$ cat src/rtl/mem_arbiter_pkg.sv
// rtl/mem_arbiter_pkg.sv - shared widths, FSM encoding and grant ids for the cache/memory arbiter
package mem_arbiter_pkg;

    localparam int ADDR_W = 28;
    localparam int DATA_W = 128;

    typedef enum logic [1:0] {
        IDLE    = 2'b00,
        GNT_I   = 2'b01,
        GNT_D   = 2'b10,
        RELEASE = 2'b11
    } arb_state_t;

    localparam logic GNT_ID_I = 1'b0;
    localparam logic GNT_ID_D = 1'b1;

endpackage

$ cat src/rtl/mem_arbiter_if.sv
// rtl/mem_arbiter_if.sv - line-transfer port (read/write request, data, ready) shared by caches and memory
interface mem_arbiter_if #(
    parameter int ADDR_W = mem_arbiter_pkg::ADDR_W,
    parameter int DATA_W = mem_arbiter_pkg::DATA_W
);
    logic              read;
    logic              write;
    logic [ADDR_W-1:0] addr;
    logic [DATA_W-1:0] wdata;
    logic [DATA_W-1:0] rdata;
    logic              ready;

    // master issues requests, slave completes them
    modport master (output read, write, addr, wdata, input rdata, ready);
    modport slave  (input read, write, addr, wdata, output rdata, ready);
endinterface

$ cat src/rtl/mem_arbiter.sv
// rtl/mem_arbiter.sv - merges I-cache and D-cache line requests onto one memory port
// ARB_ROUND_ROBIN_EN selects round-robin on simultaneous requests; default is fixed D-over-I.
module mem_arbiter
    import mem_arbiter_pkg::*;
(
    input  logic          clk,
    input  logic          proc_reset,
    mem_arbiter_if.slave  i_mem,
    mem_arbiter_if.slave  d_mem,
    mem_arbiter_if.master mem
);

    arb_state_t        state, state_nxt;
    logic              i_req, d_req, pick_d;
    logic              mem_read_q, mem_write_q;
    logic [ADDR_W-1:0] addr_q;
    logic [DATA_W-1:0] wdata_q;

    assign i_req = i_mem.read | i_mem.write;
    assign d_req = d_mem.read | d_mem.write;

`ifdef ARB_ROUND_ROBIN_EN
    logic last_gnt;

    always_ff @(posedge clk or posedge proc_reset) begin
        if (proc_reset) begin
            last_gnt <= GNT_ID_D;
        end else if (state == IDLE && (i_req || d_req)) begin
            last_gnt <= pick_d ? GNT_ID_D : GNT_ID_I;
        end
    end

    always_comb begin
        pick_d = d_req;
        if (d_req && i_req) begin
            pick_d = (last_gnt == GNT_ID_I);
        end
    end
`else
    always_comb begin
        pick_d = d_req;
    end
`endif

    always_ff @(posedge clk or posedge proc_reset) begin
        if (proc_reset) begin
            state <= IDLE;
        end else begin
            state <= state_nxt;
        end
    end

    always_comb begin
        state_nxt = state;
        case (state)
            IDLE: begin
                if (i_req || d_req) begin
                    state_nxt = pick_d ? GNT_D : GNT_I;
                end
            end
            GNT_I, GNT_D: begin
                if (mem.ready) begin
                    state_nxt = RELEASE;
                end
            end
            RELEASE: state_nxt = IDLE;
            default: state_nxt = IDLE;
        endcase
    end

    // read+write together is illegal; write wins so a dirty line is never lost
    always_ff @(posedge clk or posedge proc_reset) begin
        if (proc_reset) begin
            mem_read_q  <= 1'b0;
            mem_write_q <= 1'b0;
            addr_q      <= '0;
            wdata_q     <= '0;
        end else if (state == IDLE && (i_req || d_req)) begin
            if (pick_d) begin
                mem_write_q <= d_mem.write;
                mem_read_q  <= d_mem.read & ~d_mem.write;
                addr_q      <= d_mem.addr;
                wdata_q     <= d_mem.wdata;
            end else begin
                mem_write_q <= i_mem.write;
                mem_read_q  <= i_mem.read & ~i_mem.write;
                addr_q      <= i_mem.addr;
                wdata_q     <= i_mem.wdata;
            end
        end else if ((state == GNT_I || state == GNT_D) && mem.ready) begin
            mem_read_q  <= 1'b0;
            mem_write_q <= 1'b0;
        end
    end

    assign mem.read  = mem_read_q;
    assign mem.write = mem_write_q;
    assign mem.addr  = addr_q;
    assign mem.wdata = wdata_q;

    assign i_mem.ready = (state == GNT_I) && mem.ready;
    assign i_mem.rdata = (state == GNT_I) ? mem.rdata : '0;
    assign d_mem.ready = (state == GNT_D) && mem.ready;
    assign d_mem.rdata = (state == GNT_D) ? mem.rdata : '0;

    a_i_rw_exclusive: assert property (@(posedge clk) disable iff (proc_reset)
        !(i_mem.read && i_mem.write));
    a_d_rw_exclusive: assert property (@(posedge clk) disable iff (proc_reset)
        !(d_mem.read && d_mem.write));

endmodule

$ cat src/flat_wrapper.sv
// flat-port wrapper written by rule: the top's interface ports become plain ports
module mem_arbiter_flat import mem_arbiter_pkg::*;
  (clk, proc_reset, i_mem_read, i_mem_write, i_mem_addr, i_mem_wdata, i_mem_rdata, i_mem_ready, d_mem_read, d_mem_write, d_mem_addr, d_mem_wdata, d_mem_rdata, d_mem_ready, mem_read, mem_write, mem_addr, mem_wdata, mem_rdata, mem_ready);
  mem_arbiter_if i_mem_i ();
  mem_arbiter_if d_mem_i ();
  mem_arbiter_if mem_i ();
  input  logic clk;
  input  logic proc_reset;
  input wire logic [$bits(i_mem_i.read)-1:0] i_mem_read;
  input wire logic [$bits(i_mem_i.write)-1:0] i_mem_write;
  input wire logic [$bits(i_mem_i.addr)-1:0] i_mem_addr;
  input wire logic [$bits(i_mem_i.wdata)-1:0] i_mem_wdata;
  output wire logic [$bits(i_mem_i.rdata)-1:0] i_mem_rdata;
  output wire logic [$bits(i_mem_i.ready)-1:0] i_mem_ready;
  input wire logic [$bits(d_mem_i.read)-1:0] d_mem_read;
  input wire logic [$bits(d_mem_i.write)-1:0] d_mem_write;
  input wire logic [$bits(d_mem_i.addr)-1:0] d_mem_addr;
  input wire logic [$bits(d_mem_i.wdata)-1:0] d_mem_wdata;
  output wire logic [$bits(d_mem_i.rdata)-1:0] d_mem_rdata;
  output wire logic [$bits(d_mem_i.ready)-1:0] d_mem_ready;
  output wire logic [$bits(mem_i.read)-1:0] mem_read;
  output wire logic [$bits(mem_i.write)-1:0] mem_write;
  output wire logic [$bits(mem_i.addr)-1:0] mem_addr;
  output wire logic [$bits(mem_i.wdata)-1:0] mem_wdata;
  input wire logic [$bits(mem_i.rdata)-1:0] mem_rdata;
  input wire logic [$bits(mem_i.ready)-1:0] mem_ready;
  assign i_mem_i.read = i_mem_read;
  assign i_mem_i.write = i_mem_write;
  assign i_mem_i.addr = i_mem_addr;
  assign i_mem_i.wdata = i_mem_wdata;
  assign i_mem_rdata = i_mem_i.rdata;
  assign i_mem_ready = i_mem_i.ready;
  assign d_mem_i.read = d_mem_read;
  assign d_mem_i.write = d_mem_write;
  assign d_mem_i.addr = d_mem_addr;
  assign d_mem_i.wdata = d_mem_wdata;
  assign d_mem_rdata = d_mem_i.rdata;
  assign d_mem_ready = d_mem_i.ready;
  assign mem_read = mem_i.read;
  assign mem_write = mem_i.write;
  assign mem_addr = mem_i.addr;
  assign mem_wdata = mem_i.wdata;
  assign mem_i.rdata = mem_rdata;
  assign mem_i.ready = mem_ready;
  mem_arbiter u_core (.clk(clk), .proc_reset(proc_reset), .i_mem(i_mem_i), .d_mem(d_mem_i), .mem(mem_i));
endmodule
$ cat config.mk
export PLATFORM = asap7
export DESIGN_NAME = mem_arbiter_flat
export DESIGN_NICKNAME = d
export VERILOG_FILES = /design/src/rtl/mem_arbiter_pkg.sv /design/src/rtl/mem_arbiter_if.sv /design/src/rtl/mem_arbiter.sv /design/src/flat_wrapper.sv
export SDC_FILE = /design/constraint.sdc
export NUM_CORES = 1
export LEC_CHECK = 0
export BUFFER_PORTS_ARGS = -buffer_cell BUFx2_ASAP7_75t_R
export CORE_AREA = 1.2 1.2 28.7 28.9
export CORNER = WC
export CTS_CLUSTER_DIAMETER = 30
export DETAILED_ROUTE_END_ITERATION = 10
export DIE_AREA = 0 0 29.9 30.1
export PLACE_DENSITY = 0.44
export SYNTH_ARGS = -nofsm -noshare
export SYNTH_HDL_FRONTEND = slang
export SYNTH_SLANG_ARGS = --single-unit
export TNS_END_PERCENT = 1
$ cat constraint.sdc
# times in ps, capacitances in fF
create_clock -name clk -period 810 [get_ports clk]
set_clock_uncertainty 5 [all_clocks]
set_input_delay 0 -clock clk [delete_from_list [all_inputs] [get_ports clk]]
set_output_delay 0 -clock clk [all_outputs]
set_load 1 [all_outputs]
Word level (Yosys, flattened, before mapping)
Index checks and enable logic that the tools add are counted.
{"block": "word_totals", "out_inout_bits": 416, "wordCells": 39, "reg_bits": 160}
{"block": "op_classes", "reduce_logical": 10, "n_bitwise": 6, "mux": 13, "n_eq_ne": 5}
{"op": "$mux 128", "count": 3}
{"op": "$mux 28", "count": 1}
{"op": "$mux 2", "count": 3}
{"op": "$pmux 2 s3", "count": 1}
{"op": "$mux 1", "count": 5}
{"op": "$eq 2x2->1 const B", "count": 2}
{"op": "$logic_and 1x1->1", "count": 4}
{"op": "$ne 2x2->1 const B", "count": 2}
{"op": "$and 1x1->1", "count": 2}
{"op": "$eq 2x1->1 const B", "count": 1}
{"op": "$logic_not 2->1", "count": 1}
{"op": "$logic_or 1x1->1", "count": 2}
{"op": "$not 1->1", "count": 2}
{"op": "$or 1x1->1", "count": 2}
{"op": "$reduce_and 2->1", "count": 1}
{"op": "$reduce_bool 2->1", "count": 1}
{"op": "$reduce_or 2->1", "count": 1}

Longest topological paths before layout
{"block": "logic_depth", "ltp_word": 5, "mapped_depth": 7}

Least setup slack after synthesis
No wires, ideal clock.
{"block": "synth_timing", "path_type": "reg2reg", "startpoint": "reg u_core.state[1]", "endpoint": "reg u_core.addr_q[27] (netlist: u_core.mem.addr[27])", "synth_period_minus_slack_ps": 362.7, "setup_slack_ps": 447.3, "n_path_buf": 3, "stages_incl_launch_ff": 7, "t_arrival_ps": 323.7, "path_cell_list": "DFFASRHQNx1 > BUFx2 > AND2x2 > BUFx3 > BUFx2 > AO21x1 > OA21x2"}
{"block": "synth_via", "elab_chain_len": 2}
{"element": "from (decl)", "line_no": "mem_arbiter.sv:13", "text": "arb_state_t state, state_nxt;"}
{"element": "from (signal assigned)", "line_no": "mem_arbiter.sv:49", "text": "state <= state_nxt;"}
{"element": "$logic_not 2->1", "line_no": "mem_arbiter.sv:78", "text": "end else if (state == IDLE && (i_req || d_req)) begin"}
{"element": "$logic_and 1x1->1", "line_no": "mem_arbiter.sv:78"}
{"element": "to (signal assigned)", "line_no": "mem_arbiter.sv:82", "text": "addr_q <= d_mem.addr;"}
{"element": "to (signal assigned)", "line_no": "mem_arbiter.sv:87", "text": "addr_q <= i_mem.addr;"}
{"element": "to (decl)", "line_no": "mem_arbiter.sv:16", "text": "logic [ADDR_W-1:0] addr_q;"}
No other way between the ends.
A chain may end at the register's enable or synchronous reset.

Worst setup path after layout
{"block": "layout_timing", "startpoint": "reg u_core.state[1]", "endpoint": "out d_mem_rdata[34]"}
{"block": "layout_via", "elab_chain_len": 2}
{"element": "$eq 2x2->1", "line_no": "mem_arbiter.sv:104", "text": "assign d_mem.rdata = (state == GNT_D) ? mem.rdata : '0;"}
{"element": "$mux 128", "line_no": "mem_arbiter.sv:104"}
{"element": "to (decl)", "line_no": "flat_wrapper.sv:19", "text": "output wire logic [$bits(d_mem_i.rdata)-1:0] d_mem_rdata;"}
No other way between the ends.

==> results by stage <==
Route:
- The count of unresolved DRC violations after routing is 0.
- Dividing the detail-routed wire length by the instance count gives 2.77 um.
- The post-route antenna net violation count is 0.
- The violation count after the first detailed-routing iteration is 375.
- After detailed routing, the total wire length is 8800 um.
- The via count is 20.3k.
- Dividing the detail-routed via count by the number of cells gives 6.38.
- The number of iterations in the first detailed-routing pass is 4.

Global routing:
- Global routing consumed, over all layers together, 11.2% of the routing resources.
- The largest net degree at the start of global routing is 129.
- The first global-routing pass estimated 12000 um of wire.
- The number of global-route vias before repair is 18.8k.
- For this run the aggregate overflow at the end of global routing stands at 0.

Timing:
- The post-layout minimum cycle time is slightly above 600 ps.
- At the pin with the least slew margin, the transition time is 324 ps.
- Setup repair after global routing left no endpoint under its margin.
- Setup violations remaining at the end of the flow were counted as 0.
- The highest achievable clock rate is 1610 MHz.
- Of the available clock period, the critical path in the final layout requires 76.6%.
- The number of pins with negative max-slew slack in the final report is 30.
- Setup total negative slack on the finished layout was measured at 0 ps.
- Headroom to the max-slew limit came out at -1.30%.
- The count of endpoints failing hold in the final timing report is 0.

Floorplan:
- The standard-cell row count is ~100.
- The horizontal die dimension is 29.9 um.
- The die covers 900 um^2.
- In this run the vertical extent of the chip is 30.1 um.
- The number of ports placed on the die boundary is 863.
- The floorplan step defined a core boundary enclosing 755 um^2.
- For this configuration, the core starts out at a cell density of 22.0%.

Cells and area:
- Leaving out fill and tap cells, the most frequent cell in the layout is BUFx2.
- Cells with a size suffix above 1 make up a little under two thirds of the layout.
- The number of standard cells in the layout, taps in and fillers out is 3182.
- Leaving out fill and tap cells, the most frequent cells in the layout are BUFx2 (1493), OA21x2 (312), AND3x1 (259).
- The number of antenna diodes in the final layout is 0.
- The count of fill cells added during filler insertion is 4176.
- The area overhead of the layout relative to synthesis is 72.2%.
- The net count of the finished layout is ~3.4k.
- The final standard cell area without fillers is 286 um^2.

Clocking:
- Once the clock tree was built, the setup fixing pass inserted 0 buffers.
- Buffers inserted to repair hold after CTS numbered 513.
- TritonCTS built the clock tree.
- Counting every sink on the clock net gives 160.
- The insertion delay of the later-clocked pin in the worst-skew pair is roughly 130 ps.
- After clock tree synthesis, the clock-pin slew on the worst setup and hold paths is ~22 ps.
- The number of buffers added by the clock tree synthesis step is 17.
- The CTS root buffer is BUFx8.
- The maximum level of the CTS H-tree is 4.
- The clock passes through at most 2 buffers.

Worst hold path:
- The type of the worst min-delay path is input port to async pin.

Power:
- IR analysis of the VDD net gives a maximum drop of 2.65 mV.
- Dividing total power by cell area gives a power density of 5420 nW/um^2.
- The leakage component of the power is 3270 nW.
- The design draws about 0.0015 W.

Setup path:
- The data arrival time at the worst-slack endpoint is 616 ps.
- The setup path with the least slack is of type register to output pin.
- The data required time of the worst path is 805 ps.
- The worst setup path is launched from a register.
- The type of destination of the critical path is an output pin.
- Along the worst path, the maximum fanout reaches 70.

Run status:
- The final reports fail on max-slew violations.
- The flow ran to the end, but the final reports show violations.

Yosys:
- The cell area that synthesis handed to floorplanning was 166 um^2.
- Sequential elements use 36.5% of the synthesized area.
- The average size of a mapped cell is around 0.12 um^2.
- The post-synthesis sequential element count is 160.
- The post-synthesis instance total is 1385.
- For this run, the number of Yosys warnings is 1.
- The number of different library cells used by synthesis comes to 20.

Place:
- The number of I/O port buffers is 862.
- The wire-length estimate of the detail-placed layout is 6920 um.
- The cell count after placement is 2520.
- Summing all placed instances gives a cell area of 231 um^2.
- The congestion estimate from routability-driven global placement came to 0.637.

Run:
- The tool flagged a number of max-cap violations equal to 0.
==> worst paths after layout <==
check | from | to | slack, ps | depth (start not counted)
min | proc_reset | u_core.mem.wdata[78]$_DFFE_PP0P_ | 5 | 6
min reg2reg | u_core.mem.wdata[25]$_DFFE_PP0P_ | u_core.mem.wdata[25]$_DFFE_PP0P_ | 116 | 3
max in group asynchronous | proc_reset | u_core.mem.addr[8]$_DFFE_PP0P_ | 702 | 6
max | u_core.state[1]$_DFFE_PP0P_ | d_mem_rdata[34] | 189 | 4
max reg2reg | u_core.state[1]$_DFFE_PP0P_ | u_core.mem.wdata[49]$_DFFE_PP0P_ | 243 | 5
min in group clk | i_mem_wdata[14] | u_core.mem.wdata[14]$_DFFE_PP0P_ | 6 | 5
==> metrics by stage <==
stage | hold slack, ps | setup WS [ps] | util, %
after floorplan | 4.00 | 38.1 | -
after global placement | 50.6 | 282 | 30.6
after detailed placement | 52.2 | 273 | 30.6
after CTS | -56.2 | 192 | 36.7
after global routing | 0.168 | 161 | 37.8
final | 4.76 | 189 | 37.8
==> cell usage after synthesis <==
| cell type | n | area, um^2 |
|---|---|---|
| OA21x2 | 312 | 31.8 |
| AND3x1 | 259 | 22.7 |
| INVx1 | 163 | 7.13 |
| DFFASRHQNx1 | 160 | 60.7 |
| AO21x1 | 157 | 13.7 |
| OR3x1 | 157 | 13.7 |
| BUFx2 | 132 | 9.62 |
| BUFx3 | 14 | 1.22 |
| BUFx12f | 11 | 2.89 |
| BUFx6f | 7 | 1.02 |
| AND2x2 | 2 | 0.175 |
| AO32x1 | 2 | 0.233 |
| AOI21x1 | 2 | 0.233 |
| AOI22x1 | 1 | 0.146 |
| NAND2x2 | 1 | 0.146 |
| NOR2x1 | 1 | 0.0875 |
| OAI21x1 | 1 | 0.117 |
| OR4x1 | 1 | 0.102 |
| TIEHIx1 | 1 | 0.0437 |
| XOR2x2 | 1 | 0.160 |
==> flip-flops by register name (all words and copies together) (netlist names) <==
signal / flops
u_core.state: 2
u_core.mem.read: 1
u_core.mem.write: 1
u_core.mem.wdata: 128
u_core.mem.addr: 28
==> worst max-delay path, cell delays in order (launching register included) <==
cell         delay (ps)
DFFASRHQNx1         137
INVx4               105
BUFx5               128
AND3x1               64
BUFx2                33
==> power breakdown <==
group | internal [W] | leakage, nW | switching (W) | total (W)
logic | 0.000527 | 2680 | 0.000438 | 0.000967
clock network | 0.000125 | 156 | 0.000102 | 0.000227
registers | 0.000328 | 431 | 0.0000269 | 0.000355
==> metal layers <==
layer / GRT usage [%] / part of all wire, % / wire, um
M7: 0 / 0 / 0
M6: 0 / 0 / 0
M5: 7.57 / 11 / 1000
M4: 5.80 / 11 / 990
M3: 22.6 / 47 / 4140
M2: 19.2 / 30 / 2670
==> area by class of cell <==
cell class                      instances  area [um^2]  share of cell area [%]
Timing Repair Buffer                 1514          111                    39.0
Multi-Input combinational cell        897         83.4                    29.2
Sequential cell                       160         60.7                    21.2
Tap cell                              256         7.46                    2.61
Inverter                              163         7.26                    2.54
Tie cell                              160         7.00                    2.45
Clock buffer                           17         5.31                    1.86
Clock inverter                         15         3.41                    1.19
==> cell families after synthesis <==
logic type,count (synthesis),share of synthesized area [%]
other cells,1,0.0264
xor+xnor,1,0.0966
simple gates,421,22.2
flops,160,36.5
compound gates,475,27.9
buf+inv,327,13.2
No activity file was read; power rests on OpenSTA's default activity.
